[src/rtl/fixed_point_multiplier_if.sv]
// Operand load, start/done handshake and result bus of the fixed-point multiplier.
interface fixed_point_multiplier_if #(
   parameter int W = 10
);
   logic         start;
   logic         ld_a;
   logic         ld_b;
   logic [W-1:0] A;
   logic [W-1:0] B;
   logic [W-1:0] p;
   logic         ov;
   logic         busy;
   logic         done;

   modport master (
      output start, ld_a, ld_b, A, B,
      input  p, ov, busy, done
   );

   modport slave (
      input  start, ld_a, ld_b, A, B,
      output p, ov, busy, done
   );
endinterface

[src/rtl/fixed_point_multiplier.sv]
// Sequential unsigned Q(W-FRAC).FRAC shift-add multiplier.
// Recomputes A = q*B so fixed-point divider results can be checked in-system.
//
// state  | meaning
// -------+-----------------------------------------------------------
// IDLE   | waiting for start; operand snapshot taken on accept
// RUN    | one shift-add iteration per cycle, W cycles in total
// FINISH | scale/truncate product into p, set ov, pulse done
module fixed_point_multiplier #(
   parameter int W    = 10,
   parameter int FRAC = 5
) (
   input logic                 clk,
   input logic                 rst,
   fixed_point_multiplier_if.slave bus
);

   localparam int CW = $clog2(W);

   localparam logic [1:0] IDLE   = 2'd0;
   localparam logic [1:0] RUN    = 2'd1;
   localparam logic [1:0] FINISH = 2'd2;

   logic [1:0]     state;
   logic [W-1:0]   a_reg;
   logic [W-1:0]   b_reg;
   logic [2*W-1:0] prod;
   logic [W-1:0]   mcand;
   logic [W-1:0]   mplier;
   logic [CW-1:0]  cnt;
   logic [W:0]     sum;
   logic [W-1:0]   p_r;
   logic           ov_r;
   logic           done_r;

   // Operand registers load independently of the FSM; the FSM copies them at accept.
   always_ff @(posedge clk) begin
      if (!rst) begin
         a_reg <= '0;
         b_reg <= '0;
      end else begin
         if (bus.ld_a) a_reg <= bus.A;
         if (bus.ld_b) b_reg <= bus.B;
      end
   end

   // Upper half of the product plus the multiplicand when the current multiplier bit is set.
   always_comb begin
      sum = {1'b0, prod[2*W-1:W]} + {1'b0, (mplier[0] ? mcand : '0)};
   end

   // Sequencing FSM and shift-add datapath.
   always_ff @(posedge clk) begin
      if (!rst) begin
         state  <= IDLE;
         prod   <= '0;
         mcand  <= '0;
         mplier <= '0;
         cnt    <= '0;
         p_r    <= '0;
         ov_r   <= 1'b0;
         done_r <= 1'b0;
      end else begin
         done_r <= 1'b0;
         case (state)
            IDLE: begin
               if (bus.start) begin
                  prod   <= '0;
                  mcand  <= a_reg;
                  mplier <= b_reg;
                  cnt    <= '0;
                  state  <= RUN;
               end
            end
            RUN: begin
               // Carry of the add becomes the new MSB after the right shift.
               prod   <= {sum, prod[W-1:1]};
               mplier <= mplier >> 1;
               cnt    <= cnt + 1'b1;
               if (cnt == CW'(W - 1)) state <= FINISH;
            end
            FINISH: begin
               // Truncating scale; anything above the integer field is reported, not saturated.
               p_r    <= prod[FRAC+W-1:FRAC];
               ov_r   <= |prod[2*W-1:FRAC+W];
               done_r <= 1'b1;
               state  <= IDLE;
            end
            default: state <= IDLE;
         endcase
      end
   end

   assign bus.busy = (state != IDLE);
   assign bus.p    = p_r;
   assign bus.ov   = ov_r;
   assign bus.done = done_r;

endmodule

[src/flat_wrapper.sv]
// flat-port wrapper written by rule: the top's interface ports become plain ports
module fixed_point_multiplier_flat 
#(
   parameter int W    = 10,
   parameter int FRAC = 5
)
  (clk, rst, bus_start, bus_ld_a, bus_ld_b, bus_A, bus_B, bus_p, bus_ov, bus_busy, bus_done);
  fixed_point_multiplier_if #(.W(W)) bus_i ();
  input logic clk;
  input logic rst;
  input wire logic [$bits(bus_i.start)-1:0] bus_start;
  input wire logic [$bits(bus_i.ld_a)-1:0] bus_ld_a;
  input wire logic [$bits(bus_i.ld_b)-1:0] bus_ld_b;
  input wire logic [$bits(bus_i.A)-1:0] bus_A;
  input wire logic [$bits(bus_i.B)-1:0] bus_B;
  output wire logic [$bits(bus_i.p)-1:0] bus_p;
  output wire logic [$bits(bus_i.ov)-1:0] bus_ov;
  output wire logic [$bits(bus_i.busy)-1:0] bus_busy;
  output wire logic [$bits(bus_i.done)-1:0] bus_done;
  assign bus_i.start = bus_start;
  assign bus_i.ld_a = bus_ld_a;
  assign bus_i.ld_b = bus_ld_b;
  assign bus_i.A = bus_A;
  assign bus_i.B = bus_B;
  assign bus_p = bus_i.p;
  assign bus_ov = bus_i.ov;
  assign bus_busy = bus_i.busy;
  assign bus_done = bus_i.done;
  fixed_point_multiplier #(.W(W), .FRAC(FRAC)) u_core (.clk(clk), .rst(rst), .bus(bus_i));
endmodule
[config.mk]
export PLATFORM = ihp-sg13g2
export DESIGN_NAME = fixed_point_multiplier_flat
export DESIGN_NICKNAME = d
export VERILOG_FILES = /design/src/rtl/fixed_point_multiplier_if.sv /design/src/rtl/fixed_point_multiplier.sv /design/src/flat_wrapper.sv
export SDC_FILE = /design/constraint.sdc
export NUM_CORES = 1
export LEC_CHECK = 0
export ABC_CLOCK_PERIOD_IN_PS = 1550
export BUFFER_PORTS_ARGS = -buffer_cell sg13g2_buf_2
export CAP_MARGIN = 40
export CORE_MARGIN = 22
export CORE_UTILIZATION = 45
export CTS_CLUSTER_DIAMETER = 200
export CTS_CLUSTER_SIZE = 4
export DETAILED_ROUTE_END_ITERATION = 6
export SYNTH_ARGS = -nofsm -noshare
export SYNTH_HDL_FRONTEND = slang
export SYNTH_SLANG_ARGS = --single-unit
[constraint.sdc]
create_clock -name clk -period 1.55 [get_ports clk]
set_input_delay 0.155 -clock clk [delete_from_list [all_inputs] [get_ports clk]]
set_output_delay 0.155 -clock clk [all_outputs]
set_load 0.01 [all_outputs]
[ihp-sg13g2_excerpts/config.mk]
# From ihp-sg13g2/config.mk (excerpt)
# A value set with ?= is a default, which the design's own settings replace.
export DONT_USE_CELLS += \
sg13g2_lgcp_1 \
sg13g2_sighold \
sg13g2_slgcp_1 \
sg13g2_dfrbp_2
export IO_PLACER_V ?= Metal2
export IO_PLACER_H ?= Metal3
export MIN_ROUTING_LAYER    ?= Metal2
export MAX_ROUTING_LAYER    ?= Metal5
[ihp-sg13g2_excerpts/tech.lef]
# From ihp-sg13g2/lef/sg13g2_tech.lef (excerpt)
LAYER Metal2
  TYPE ROUTING ;
  DIRECTION VERTICAL ;
  PITCH 0.48 ;
  WIDTH 0.20 ;
END Metal2
LAYER Metal3
  TYPE ROUTING ;
  DIRECTION HORIZONTAL ;
  PITCH 0.42 ;
  WIDTH 0.20 ;
END Metal3
LAYER Metal4
  TYPE ROUTING ;
  DIRECTION VERTICAL ;
  PITCH 0.48 ;
  WIDTH 0.20 ;
END Metal4
LAYER Metal5
  TYPE ROUTING ;
  DIRECTION HORIZONTAL ;
  PITCH 0.42 ;
  WIDTH 0.20 ;
END Metal5
# From ihp-sg13g2/lef/sg13g2_stdcell.lef (excerpt)
SITE CoreSite
  CLASS CORE ;
  SIZE 0.48 BY 3.78 ;
END CoreSite
[ihp-sg13g2_excerpts/setRC.tcl]
# From ihp-sg13g2/setRC.tcl (excerpt)
# Resistance in kohm and capacitance in pF, per um of wire. Final timing uses extracted values instead.
set_layer_rc -layer Metal2 -resistance 2.53519E-03 -capacitance 1.69121E-04
set_layer_rc -layer Metal3 -resistance 1.54329E-03 -capacitance 1.82832E-04
set_layer_rc -layer Metal4 -resistance 6.31424E-04 -capacitance 1.66454E-04
set_layer_rc -layer Metal5 -resistance 6.84051E-04 -capacitance 8.57431E-05
set_wire_rc -signal -resistance 2.07259E-03 -capacitance 1.73072E-04
set_wire_rc -clock -resistance 2.48603E-03 -capacitance 1.44812E-04
[ihp-sg13g2_excerpts/cells.lib]
/* An excerpt, not the whole library; the values are those that the flow read. Cells: for some kinds
   of gate, the type with the most instances after synthesis of the first run. It also covers part
   of the worst setup path after synthesis of the first run. Delay tables are given for some arcs of
   that path. Where several tables fit an arc's edges, the slowest sets its delay; tables that set
   no delay on this path are left out. Other cells, attributes and tables are omitted. */
/* ihp-sg13g2/lib/sg13g2_stdcell_typ_1p20V_25C.lib */
library (sg13g2_stdcell_typ_1p20V_25C) {
  delay_model : table_lookup;
  capacitive_load_unit (1,pf);
  leakage_power_unit : "1pW";
  time_unit : "1ns";
  voltage_unit : "1V";
  nom_temperature : 25;
  nom_voltage : 1.2;
  operating_conditions (sg13g2_stdcell_typ_1p20V_25C) {
    process : 1;
    temperature : 25;
    voltage : 1.2;
  }
  lu_table_template (TIMING_DELAY_7x7ds1) {
    variable_1 : input_net_transition;
    variable_2 : total_output_net_capacitance;
  }
  cell (sg13g2_a21oi_1) {
    area : 9.072;
    cell_leakage_power : 114.477;
    pin (Y) {
      direction : "output";
      function : "!((A1*A2)+B1)";
    }
    pin (A1) {
      direction : "input";
      capacitance : 0.00301392;
      rise_capacitance : 0.00298592;
      fall_capacitance : 0.00304192;
    }
    pin (A2) {
      direction : "input";
      capacitance : 0.00304949;
      rise_capacitance : 0.00309582;
      fall_capacitance : 0.00300316;
    }
    pin (B1) {
      direction : "input";
      capacitance : 0.00287829;
      rise_capacitance : 0.0029488;
      fall_capacitance : 0.00280779;
    }
  }
  cell (sg13g2_a221oi_1) {
    area : 14.5152;
    pin (Y) {
      direction : "output";
      function : "!((A1*A2)+(B1*B2)+C1)";
      timing () {
        related_pin : "B1";
        timing_sense : negative_unate;
        timing_type : combinational;
        when : "(A1 * !A2 * B2 * !C1)";
        cell_rise (TIMING_DELAY_7x7ds1) {
          index_1 ("0.0186, 0.0966, 0.174, 0.3294, 0.6408, 1.263, 2.5074");
          index_2 ("0.001, 0.0234, 0.039, 0.0648, 0.108, 0.18, 0.3");
          values ( \
            "0.0954356, 0.296232, 0.433787, 0.660945, 1.04095, 1.67418, 2.72955", \
            "0.122105, 0.32595, 0.464102, 0.691878, 1.0722, 1.70558, 2.76193", \
            "0.141586, 0.351917, 0.490416, 0.718543, 1.0994, 1.73289, 2.78956", \
            "0.169938, 0.40228, 0.54362, 0.772564, 1.15366, 1.78748, 2.84372", \
            "0.207464, 0.48954, 0.64349, 0.881386, 1.26593, 1.90095, 2.95675", \
            "0.254606, 0.618826, 0.801697, 1.06937, 1.4767, 2.12261, 3.17955", \
            "0.323366, 0.80188, 1.03714, 1.36095, 1.83484, 2.5348, 3.6255" \
          );
        }
      }
    }
    pin (A1) {
      direction : "input";
      capacitance : 0.00296655;
      rise_capacitance : 0.00294125;
      fall_capacitance : 0.00299185;
    }
    pin (A2) {
      direction : "input";
      capacitance : 0.00300247;
      rise_capacitance : 0.00305076;
      fall_capacitance : 0.00295419;
    }
    pin (B1) {
      direction : "input";
      capacitance : 0.00292453;
      rise_capacitance : 0.00291621;
      fall_capacitance : 0.00293285;
    }
    pin (B2) {
      direction : "input";
      capacitance : 0.00302059;
      rise_capacitance : 0.00308525;
      fall_capacitance : 0.00295594;
    }
    pin (C1) {
      direction : "input";
      capacitance : 0.0028559;
      rise_capacitance : 0.00293337;
      fall_capacitance : 0.00277843;
    }
  }
  cell (sg13g2_and3_1) {
    area : 12.7008;
    pin (X) {
      direction : "output";
      function : "(A*B*C)";
      timing () {
        related_pin : "C";
        timing_sense : positive_unate;
        timing_type : combinational;
        cell_rise (TIMING_DELAY_7x7ds1) {
          index_1 ("0.0186, 0.0966, 0.174, 0.3294, 0.6408, 1.263, 2.5074");
          index_2 ("0.001, 0.0234, 0.039, 0.0648, 0.108, 0.18, 0.3");
          values ( \
            "0.102966, 0.178324, 0.22243, 0.294124, 0.413739, 0.612853, 0.944214", \
            "0.132, 0.208011, 0.252019, 0.323793, 0.443281, 0.642261, 0.973695", \
            "0.152779, 0.230248, 0.274508, 0.346346, 0.466001, 0.665074, 0.997022", \
            "0.18448, 0.264937, 0.309197, 0.381143, 0.500783, 0.699853, 1.03113", \
            "0.230182, 0.31692, 0.361601, 0.433694, 0.553215, 0.752401, 1.08406", \
            "0.288852, 0.39, 0.4359, 0.508476, 0.62829, 0.827051, 1.15799", \
            "0.366046, 0.489932, 0.541633, 0.617824, 0.73948, 0.938305, 1.27002" \
          );
        }
      }
    }
    pin (A) {
      direction : "input";
      capacitance : 0.00253572;
      rise_capacitance : 0.0025286;
      fall_capacitance : 0.00254283;
    }
    pin (B) {
      direction : "input";
      capacitance : 0.00251441;
      rise_capacitance : 0.00255653;
      fall_capacitance : 0.00247229;
    }
    pin (C) {
      direction : "input";
      capacitance : 0.00252248;
      rise_capacitance : 0.00257661;
      fall_capacitance : 0.00246835;
    }
  }
  cell (sg13g2_buf_1) {
    area : 7.2576;
    cell_leakage_power : 110.317;
    pin (X) {
      direction : "output";
      function : "A";
    }
    pin (A) {
      direction : "input";
      capacitance : 0.00226339;
      rise_capacitance : 0.00229273;
      fall_capacitance : 0.00223405;
    }
  }
  cell (sg13g2_dfrbpq_1) {
    area : 48.9888;
    cell_leakage_power : 510.516;
    pin (Q) {
      direction : "output";
      function : "IQ";
      timing () {
        related_pin : "CLK";
        timing_sense : non_unate;
        timing_type : rising_edge;
        cell_rise (TIMING_DELAY_7x7ds1) {
          index_1 ("0.0186, 0.0966, 0.174, 0.3294, 0.6408, 1.263, 2.5074");
          index_2 ("0.001, 0.0234, 0.039, 0.0648, 0.108, 0.18, 0.3");
          values ( \
            "0.156312, 0.221556, 0.264872, 0.336742, 0.456284, 0.655461, 0.98727", \
            "0.193883, 0.259702, 0.303134, 0.374646, 0.494267, 0.693571, 1.02603", \
            "0.219552, 0.28525, 0.328671, 0.400172, 0.519756, 0.718981, 1.05283", \
            "0.258003, 0.323679, 0.367198, 0.438686, 0.558207, 0.75734, 1.0894", \
            "0.313349, 0.378983, 0.422406, 0.494019, 0.613563, 0.812697, 1.14462", \
            "0.389671, 0.455303, 0.498808, 0.570266, 0.689911, 0.889149, 1.22102", \
            "0.492522, 0.55849, 0.601935, 0.673454, 0.793027, 0.992345, 1.32417" \
          );
        }
      }
    }
    pin (CLK) {
      direction : "input";
      capacitance : 0.00276968;
      rise_capacitance : 0.00296935;
      fall_capacitance : 0.00253673;
    }
    pin (D) {
      direction : "input";
      capacitance : 0.00141962;
      rise_capacitance : 0.00140953;
      fall_capacitance : 0.00142972;
    }
    pin (RESET_B) {
      direction : "input";
      capacitance : 0.00508666;
      rise_capacitance : 0.00509659;
      fall_capacitance : 0.00507838;
    }
    ff (IQ,IQN) {
      clear : "RESET_B'";
      clocked_on : "CLK";
      next_state : "D";
    }
  }
  cell (sg13g2_nand2_1) {
    area : 7.2576;
    cell_leakage_power : 81.2456;
    pin (Y) {
      direction : "output";
      function : "!(A*B)";
    }
    pin (A) {
      direction : "input";
      capacitance : 0.00288593;
      rise_capacitance : 0.00292764;
      fall_capacitance : 0.00284422;
    }
    pin (B) {
      direction : "input";
      capacitance : 0.00297812;
      rise_capacitance : 0.00309603;
      fall_capacitance : 0.0028602;
    }
  }
  cell (sg13g2_o21ai_1) {
    area : 9.072;
    cell_leakage_power : 126.64;
    pin (Y) {
      direction : "output";
      function : "!((A1+A2)*B1)";
    }
    pin (A1) {
      direction : "input";
      capacitance : 0.00337155;
      rise_capacitance : 0.00346418;
      fall_capacitance : 0.00327892;
    }
    pin (A2) {
      direction : "input";
      capacitance : 0.0033406;
      rise_capacitance : 0.00352754;
      fall_capacitance : 0.00315366;
    }
    pin (B1) {
      direction : "input";
      capacitance : 0.00320963;
      rise_capacitance : 0.00329962;
      fall_capacitance : 0.00311964;
    }
  }
}
Cells and area after synthesis of the first run, for the excerpt's cell types
instances and area
  cell type         count  total area (sq um)
  dfrbpq_1          73     3576.2
  nand2_1           63     457.2
  a21oi_1           48     435.5
  o21ai_1           40     362.9
  buf_1             21     152.4
  and3_1            4      50.8
  a221oi_1          3      43.5
  other types (19)  165    1610.7
  total             417    6689.2

Cell delays on the worst setup path before layout of the first run
OpenSTA, ideal clock, no wires.

start of the path
  path type = flip-flop to flip-flop
  launch clock arrival = 0.0000 ns

arcs
  cell type  arc       edges         slew at the input (ns)  output load (pF)  cell delay (ns)  arrival at the output (ns)
  dfrbpq_1   CLK to Q  rise to rise  0.0000                  0.0179            0.1964           0.1964
  a22oi_1    A1 to Y   rise to fall  0.0819                  0.0060            0.0933           0.2897
  o21ai_1    A2 to Y   fall to rise  0.0705                  0.0114            0.1530           0.4427
  nand3_1    B to Y    rise to fall  0.1510                  0.0058            0.1243           0.5670
  a221oi_1   B1 to Y   fall to rise  0.0866                  0.0144            0.2404           0.8074
  and3_1     C to X    rise to rise  0.2466                  0.0066            0.1873           0.9948
  o21ai_1    A2 to Y   rise to fall  0.0492                  0.0030            0.0572           1.0520
  a221oi_1   A1 to Y   fall to rise  0.0433                  0.0035            0.1385           1.1905
  o21ai_1    A2 to Y   rise to fall  0.1143                  0.0014            0.0676           1.2580

at the end point
  arrival time = 1.2580 ns
  required time = 1.4236 ns
  path slack = 0.1656 ns

==> results of run 1 <==
[placed cells by master (no fill, tap or decap), drive strengths merged]
cell type    instances
or4                  2
xor2                 4
nand2               63
a21o                 3
nand2b              36
nor2b                7
or2                  3
nand3b               2
dlygate4sd3         20
tiehi               73
buf                 99
o21ai               40
dfrbpq              73
inv                 27
and4                 1
nand3               10
and3                 4
mux2                 9
a21oi               48
and2                17
nor2                12
nand4                3
nor3                13
a221oi               3
a22oi               13
xnor2                8
[critical path, cell delays in order (launching register included)]
cell and delay [ps]:
dfrbpq_2 200, a22oi_1 100, o21ai_1 170, nand3_1 140, a221oi_1 180, buf_2 140
and3_1 130, o21ai_1 70, a221oi_1 170, o21ai_1 90
[routing by layer]
layer / share of wire [%] / vias to the layer above
Metal1: - / 1743
Metal4: 2.6 / 0
Metal5: 0 / -
Metal2: 52 / 1412
Metal3: 45 / 72
[per-stage QoR]
| step | setup WS [ps] | util (%) |
|---|---|---|
| 2_1_floorplan | 166 | - |
| 3_3_place_gp | 133 | 52.3 |
| 3_5_place_dp | 35.3 | 52.3 |
| 4_1_cts | 45.9 | 57.4 |
| 5_1_grt | -54.4 | 57.9 |
| 6_report | 49.1 | 57.9 |
[repair_timing]
item,in CTS,in global routing
hold endpoints to repair,19,1
hold buffers,19,1
setup buffers,0,6
setup endpoints to repair,0,5
resized for setup,0,5
[power groups by stage]
stage,Sequential [W],Clock (W),Combinational [W]
after detailed placement,0.00268,0,0.000248
after global placement,0.00268,0,0.000246
after CTS,0.00265,0.00134,0.000278
final,0.00266,0.00130,0.000286
after global routing,0.00266,0.00142,0.000319
after floorplan,0.00267,0,0.000173
[area by class of cell]
type | count | share of cell area, %
flip-flops and latches | 73 | 42.1
multi-input cells | 301 | 33.4
repair buffers | 102 | 11.9
tie cells | 73 | 6.23
clock buffers | 17 | 4.61
inverters | 20 | 1.28
clock inverters | 7 | 0.448
[worst max path at each step]
stage / startpoint / endpoint / slack [ps] / depth (start not counted)
after global routing: u_core.mcand[0]$_SDFFE_PN0P_ / u_core.prod[16]$_SDFFE_PN0P_ / -50 / 9
after global placement: u_core.prod[11]$_SDFFE_PN0P_ / u_core.prod[16]$_SDFFE_PN0P_ / 130 / 9
after floorplan: u_core.prod[10]$_SDFFE_PN0P_ / u_core.prod[16]$_SDFFE_PN0P_ / 170 / 8
final: u_core.mcand[0]$_SDFFE_PN0P_ / u_core.prod[16]$_SDFFE_PN0P_ / 50 / 9
after CTS: u_core.prod[11]$_SDFFE_PN0P_ / u_core.prod[16]$_SDFFE_PN0P_ / 50 / 9
after detailed placement: u_core.prod[11]$_SDFFE_PN0P_ / u_core.prod[16]$_SDFFE_PN0P_ / 40 / 9
[logic make-up (layout without fill, tap and decap cells)]
family	count (synthesis)	in the layout
AOI/OAI and AO/OA	107	107
buffers and inverters	42	146
other	1	73
DFF	73	73
muxes	9	9
xor gates and xnor gates	12	12
and+or+nand+nor	173	173
==> results.cfg, run 1 <==
[clock_network]
cts_num_sinks = 73
cts-root-buf = buf_4
clk_latency_ps = 330
cts_max_path_buffers = 2
htree_levels = 4
numCtsBuffers = 17
cts_tree = built
clk_pin_slew_ps = 30

[run]
cap_viol_max_count = 0

[power]
power_frac_seq_pct = 62.6
ir_worst_vdd_uv = 10500
p_sw_w = 0.000691
p_total_w = 0.00424
p_clk_share_pct = 30.7
p_comb_share_pct = 6.7
power_density_nw_per_um2 = 499
p_int_w = 0.00355
p_leak_nw = 427
swShare_pct = 16.3

[yosys]
ys_ff_latch = 73
yosys_warnings = 1
synth-compound-area-share_pct = 15.3
syn_area_um2 = 6690
synth-simple-area-share_pct = 22.1
post-synth-top-count-cell = dfrbpq_1
synthDistinctLibCells = 26
seq_area_frac_synth_pct = 53.5
synth-xor-area-share_pct = 2.60
yosys-top-cells-count = dfrbpq_1, nand2_1, a21oi_1, o21ai_1, nand2b_1
muxShareOfSynthArea_pct = 2.44
syn_inst = 417
syn_avg_cell_area_um2 = 16.0
synth_top_area_share_pct = 53.5
synth.area.top_cells = dfrbpq_1, nand2_1, a21oi_1
synth_comb_area_leader = simple AND/OR/NAND/NOR gates
synthFlopType = dfrbpq_1
synth_largest_area_cell = dfrbpq_1

[layout]
finalNonFillerCells = 593
area_growth_pct = 27.1
area.sequential_um2 = 3580
final_area_um2 = 8500
regMostFlops = u_core.prod
multiInputGateArea_um2 = 2840
antenna_cells = 0
largest_reg_flops = 15
final.fill_count = 816
drive_gt1_share_pct = 10.5
nets = 613

[worst_setup_path]
cp_max_fo = 5
cp-start-kind = flop
cp.required_ps = 1760
endpoint_kind = flop
critical_path_class = flop to flop
timing.rr.end = u_core.prod[16]$_SDFFE_PN0P_
reg2reg_slack_ps = 50
rr_startpoint = u_core.mcand[0]$_SDFFE_PN0P_
crit_arrival_ps = 1720
r2r_cells = 9

[drt]
firstDrtPassIters = 5
via_per_inst = 5.44
detail-route-antenna-nets = 0
drt-metal2-wl_um = 6300
drt_iter0_drc = 123
dr_wl_metal4_um = 313
drc_errors = 0
avgRoutedWirePerCell_um = 20.3
vias = 3227
wl_um = 12000
wl_metal3_um = 5430

[placed_design]
dpl_cell_area_um2 = 7690
dp.cells = 543
dp_hpwl_um = 8850
portBuffers = 37
gp_congestion = 0.498

[timing]
max_slew_margin_pct = 83.7
fmaxAchievable_mhz = 666
tns_ps = 0
whs_ps = 26.5
skew_ps = 2.76
rsz0062_at_grt = true
slew_viol_final = 0
max_slew.worst_pin.slew_ps = 410
setup_viol = 0
fin_crit_ps = 1500
drv_fanout = 1
hold_viol_final = 0
fin_crit_sh_pct = 96.8

[global_route]
antenna_found_initial = 0
globalRoutemetal4Util_pct = 0
grt_pass1_wl_um = 20000
metal2_usage_pct = 15.0
grt-ovfl-total = 0
grt_use_total_pct = 6.17
grt_pass1_vias = 3382
grt_max_degree = 17
metal3_usage_pct = 10.2
busiest_layer = Metal2

[hold_path]
hold_depth = 3
min_from = bus_ld_a
hold_path.class = input pin to flop
holdPathEnd = u_core.a_reg[1]$_SDFFE_PN0P_

[floorplanning]
die_h_um = 166
dieArea_um2 = 27500
n_tap_cell = 0
core_area_um2 = 14700
ios = 38
initial_core_util_pct = 45.5
num_rows = 32
chipWidth_um = 166

[run_status]
outcome = finished with violations
violations = max-fanout violations
(Power assumes the default switching activity.)
==> run 2, diff against run 1 <==
Settings changed: BUFFER_PORTS_ARGS -buffer_cell sg13g2_buf_2 to -buffer_cell sg13g2_buf_4.
==> run 2 against run 1 <==
  * The flow still finishes with violations (max-fanout violations)
  * Final cell count shrank 0.34%
  * Wire length is essentially flat
  * Global-route usage shrank 0.064 points
  * Clock-buffer cell count is the same
  * Largest power group unchanged
==> results.cfg, run 2 (synthesis results as in run 1) <==
[clock_network]
clk_pin_slew_ps = 30
cts_max_path_buffers = 2
clk_latency_ps = 340
cts_tree = built
htree_levels = 4
cts_num_sinks = 73
numCtsBuffers = 17
cts-root-buf = buf_4

[drt]
firstDrtPassIters = 4
detail-route-antenna-nets = 0
avgRoutedWirePerCell_um = 20.4
drc_errors = 0
wl_um = 12100
drt_iter0_drc = 180
vias = 3265
via_per_inst = 5.52

[layout]
final.fill_count = 819
finalNonFillerCells = 591
area_growth_pct = 29.9
multiInputGateArea_um2 = 2840
regMostFlops = u_core.prod
antenna_cells = 0
nets = 611
layout_commonest_cell = tiehi
area.sequential_um2 = 3580
drive_gt1_share_pct = 10.2
mostFrequentLayoutCells = tiehi, dfrbpq_1, nand2_1
largest_reg_flops = 15

[global_route]
antenna_found_initial = 0
grt_use_total_pct = 6.11
grt_pass1_vias = 3308
grt-ovfl-total = 0
grt_max_degree = 17
grt_pass1_wl_um = 19600

[worst_setup_path]
crit_arrival_ps = 1670
rr_startpoint = u_core.mcand[0]$_SDFFE_PN0P_
timing.rr.end = u_core.prod[16]$_SDFFE_PN0P_
reg2reg_slack_ps = 90
cp.required_ps = 1760
r2r_cells = 9
critical_path_class = flop to flop
cp_max_fo = 5
cp-start-kind = flop
endpoint_kind = flop

[timing]
skew_ps = 5.56
drv_fanout = 1
max_slew.worst_pin.slew_ps = 406
tns_ps = 0
fin_crit_ps = 1460
max_slew_margin_pct = 83.8
fmaxAchievable_mhz = 687
hold_viol_final = 0
setup_viol = 0
fin_crit_sh_pct = 94.0
slew_viol_final = 0

[floorplanning]
initial_core_util_pct = 45.5
dieArea_um2 = 27500
die_h_um = 166
num_rows = 32
ios = 38
chipWidth_um = 166
core_area_um2 = 14700
n_tap_cell = 0

[placed_design]
gp_congestion = 0.501
dp.cells = 543
portBuffers = 37
dp_hpwl_um = 9000

[run_status]
violations = max-fanout violations
outcome = finished with violations

[power]
p_clk_share_pct = 30.6
p_int_w = 0.00357
p_leak_nw = 418
p_sw_w = 0.000697
ir_worst_vdd_uv = 5490
power_density_nw_per_um2 = 491
swShare_pct = 16.4
p_comb_share_pct = 7.1
power_frac_seq_pct = 62.3

[hold_path]
holdPathEnd = u_core.a_reg[7]$_SDFFE_PN0P_
min_from = bus_A[7]
hold_depth = 3
hold_path.class = input pin to flop

[run]
cap_viol_max_count = 0
run 2: cell types whose count changed in the layout (fill, tap and decap cells not counted):
cell,delta
nand2_2,-1
dfrbpq_2,-2
buf_4,+37
nand2_1,+1
dlygate4sd3_1,+1
buf_1,-4
dfrbpq_1,+2
buf_2,-36
run 2: worst max-delay path, stage by stage, from the launching register on:
cell      delay (ps)
dfrbpq_1         210
a22oi_1          100
o21ai_1          180
a21oi_1          110
a221oi_1         170
buf_2            130
and3_1           150
o21ai_1           70
a221oi_1         150
o21ai_1           70
run 2: repair_timing:
action	4_1_cts	5_1_grt
hold endpoints to repair	20	2
hold buffers	19	2
gates resized for setup	0	2
endpoints found under the setup margin	0	5
setup buffers	0	3
run 2: routing by layer:
| layer | routed length (µm) | track usage (%) |
|---|---|---|
| Metal2 | 6280 | 15.1 |
| Metal4 | 344 | 0.179 |
| Metal3 | 5430 | 9.78 |
| Metal5 | 0 | 0 |
run 2: layout make-up:
type | count | area share [%]
Timing Repair Buffer | 100 | 13.9
Tie cell | 73 | 6.10
Clock buffer | 17 | 4.51
Inverter | 20 | 1.25
Clock inverter | 7 | 0.438
Sequential cell | 73 | 41.2
Multi-Input combinational cell | 301 | 32.6
run 2: power by group through the flow:
| stage | Sequential, W | Clock [W] | Combinational (W) |
|---|---|---|---|
| 3_5_place_dp | 0.00268 | 0 | 0.000266 |
| 4_1_cts | 0.00265 | 0.00133 | 0.000297 |
| 2_1_floorplan | 0.00267 | 0 | 0.000173 |
| 6_report | 0.00266 | 0.00131 | 0.000304 |
| 3_3_place_gp | 0.00268 | 0 | 0.000262 |
| 5_1_grt | 0.00266 | 0.00141 | 0.000338 |
run 2: stage by stage:
step                      hold WS [ps]  worst slack [ps]  area (µm²)  total power, W  utilization [%]
after floorplan                    260               166        7210         0.00284                -
after global placement             277               125        7890         0.00294             53.7
after detailed placement           280               103        7890         0.00295             53.7
after CTS                        0.537              81.2        8630         0.00429             58.8
after global routing              1.90             -24.5        8690         0.00440             59.2
final                             4.05              93.4        8690         0.00427             59.2
run 2: worst max path at each step:
stage / slack, ps / end / start
floorplan: 170 / u_core.prod[16]$_SDFFE_PN0P_ / u_core.prod[10]$_SDFFE_PN0P_
global placement: 120 / u_core.prod[16]$_SDFFE_PN0P_ / u_core.prod[11]$_SDFFE_PN0P_
detailed placement: 100 / u_core.prod[16]$_SDFFE_PN0P_ / u_core.prod[11]$_SDFFE_PN0P_
CTS: 80 / u_core.prod[18]$_SDFFE_PN0P_ / u_core.prod[11]$_SDFFE_PN0P_
global route: -20 / u_core.prod[17]$_SDFFE_PN0P_ / u_core.mcand[0]$_SDFFE_PN0P_
finish: 90 / u_core.prod[16]$_SDFFE_PN0P_ / u_core.mcand[0]$_SDFFE_PN0P_
==> run 3, diff against run 2 <==
Settings changed: CTS_BUF_LIST set to sg13g2_buf_8.
==> run 3 against run 2 <==
  * The flow still finishes with violations (max-fanout violations)
  * Clock-buffer cell count unchanged
  * Non-clock buffer count decreased by 21
  * Wire length fell by 2.6%
  * Flip-flop and latch count did not move
  * Global-route usage decreased by 0.15 points
  * Sequential power hardly changed
  * Largest power group unchanged
==> results.cfg, run 3 (synthesis results as in run 1) <==
[run_status]
outcome = finished with violations
violations = max-fanout violations

[clock_network]
cts_tree = built
cts_max_path_buffers = 2
numCtsBuffers = 17
hold_buffers = 0
cts_num_sinks = 73
cts-root-buf = buf_8
htree_levels = 4
clk_pin_slew_ps = 30
clk_latency_ps = 230

[hold_path]
hold_path.class = input pin to flop

[drt]
avgRoutedWirePerCell_um = 20.6
firstDrtPassIters = 4
drc_errors = 0
drt_iter0_drc = 185
detail-route-antenna-nets = 0
via_per_inst = 5.58
wl_um = 11700
vias = 3178

[placed_design]
portBuffers = 37
dpl_cell_area_um2 = 7890
dp_hpwl_um = 9000
gp_congestion = 0.501
dp.cells = 543

[global_route]
antenna_found_initial = 0
grt-ovfl-total = 0
grt_pass1_wl_um = 19100
grt_pass1_vias = 3235
grt_max_degree = 17
grt_use_total_pct = 5.95

[run]
cap_viol_max_count = 0

[floorplanning]
ios = 38
core_area_um2 = 14700
dieArea_um2 = 27500
num_rows = 32
initial_core_util_pct = 45.5
die_h_um = 166
chipWidth_um = 166
n_tap_cell = 0

[timing]
drv_fanout = 1
slew_viol_final = 0
max_slew_margin_pct = 83.3
fin_crit_ps = 1460
hold_viol_final = 0
fmaxAchievable_mhz = 685
skew_ps = 5.69
tns_ps = 0
setup_viol = 0
fin_crit_sh_pct = 94.2
max_slew.worst_pin.slew_ps = 420

[power]
p_total_w = 0.00425
p_comb_share_pct = 6.3
swShare_pct = 16.2
p_clk_share_pct = 31.1
p_leak_nw = 431
ir_worst_vdd_uv = 5450
p_int_w = 0.00356
power_density_nw_per_um2 = 509
power_frac_seq_pct = 62.5
p_sw_w = 0.000690

[worst_setup_path]
path_cells = a22oi_1 > o21ai_1 > a21oi_1 > a221oi_1 > buf_2 > and3_1 > o21ai_1 > a221oi_1 > o21ai_1
crit_arrival_ps = 1570
cp-endpoint = u_core.prod[16]$_SDFFE_PN0P_
cp.required_ps = 1660
cp_slowest_cell = dfrbpq_1
critical_path_class = flop to flop
timing.rr.end = u_core.prod[16]$_SDFFE_PN0P_
rr_startpoint = u_core.mcand[0]$_SDFFE_PN0P_
max_stage_delay_ps = 210
reg2reg_slack_ps = 90
r2r_cells = 9
cp-start-kind = flop
path_common_cell = o21ai_1
endpoint_kind = flop
startpoint = u_core.mcand[0]$_SDFFE_PN0P_
cp_max_fo = 5

[layout]
area_growth_pct = 24.9
antenna_cells = 0
finalNonFillerCells = 570
nets = 590
drive_gt1_share_pct = 10.5
regMostFlops = u_core.prod
final.fill_count = 843
layout_commonest_cell = tiehi
largest_reg_flops = 15
mostFrequentLayoutCells = tiehi, dfrbpq_1, nand2_1
final_area_um2 = 8360
-- run 3: stage by stage --
step           setup WS, ps  hold WS (ps)  util (%)
2_1_floorplan           166           260         -
3_3_place_gp            125           277      53.7
3_5_place_dp            103           280      53.7
4_1_cts                81.7          89.0      56.7
5_1_grt               -23.8          91.1      56.9
6_report               89.6           100      56.9
-- run 3: layout make-up --
class	instances	area [µm²]	area share (%)
multi-input cells	301	2840	33.9
inverters	20	109	1.30
flip-flops and latches	73	3580	42.8
clock buffers	17	401	4.80
tie cells	73	530	6.34
repair buffers	79	865	10.4
clock inverters	7	38.1	0.456
-- run 3: metal layers --
metal / vias to the layer above / global-route usage, % / wire [µm]
Metal2: 1414 / 14.3 / 5950
Metal3: 66 / 9.82 / 5420
Metal4: 0 / 0.179 / 363
Metal5: - / 0 / 0
Metal1: 1698 / - / -
-- run 3: worst min-delay path by stage --
stage	from	to	slack (ps)	cells past startpoint
4_1_cts	bus_A[9]	u_core.a_reg[9]$_SDFFE_PN0P_	90	3
3_3_place_gp	u_core.mplier[9]$_SDFFE_PN0P_	u_core.mplier[9]$_SDFFE_PN0P_	280	2
3_5_place_dp	u_core.mplier[9]$_SDFFE_PN0P_	u_core.mplier[9]$_SDFFE_PN0P_	280	2
6_report	bus_A[9]	u_core.a_reg[9]$_SDFFE_PN0P_	100	3
2_1_floorplan	bus_B[9]	u_core.b_reg[9]$_SDFFE_PN0P_	260	2
5_1_grt	bus_A[9]	u_core.a_reg[9]$_SDFFE_PN0P_	90	3
-- run 3: timing repair --
action,in CTS,in global routing
resized for setup,0,2
setup endpoints to repair,0,5
setup buffers,0,3
-- run 3: power groups by stage --
stage	registers, W	clock network (W)	logic [W]
final	0.00266	0.00132	0.000269
after global routing	0.00266	0.00142	0.000302
after CTS	0.00266	0.00135	0.000267
after detailed placement	0.00268	0	0.000266
after global placement	0.00268	0	0.000262
after floorplan	0.00267	0	0.000173
-- run 3: critical path, delay by kind of cell (launching register included) --
family          cells  cell delay [ps]
buf+inv             1              130
flops               1              210
simple gates        1              150
compound gates      7              850
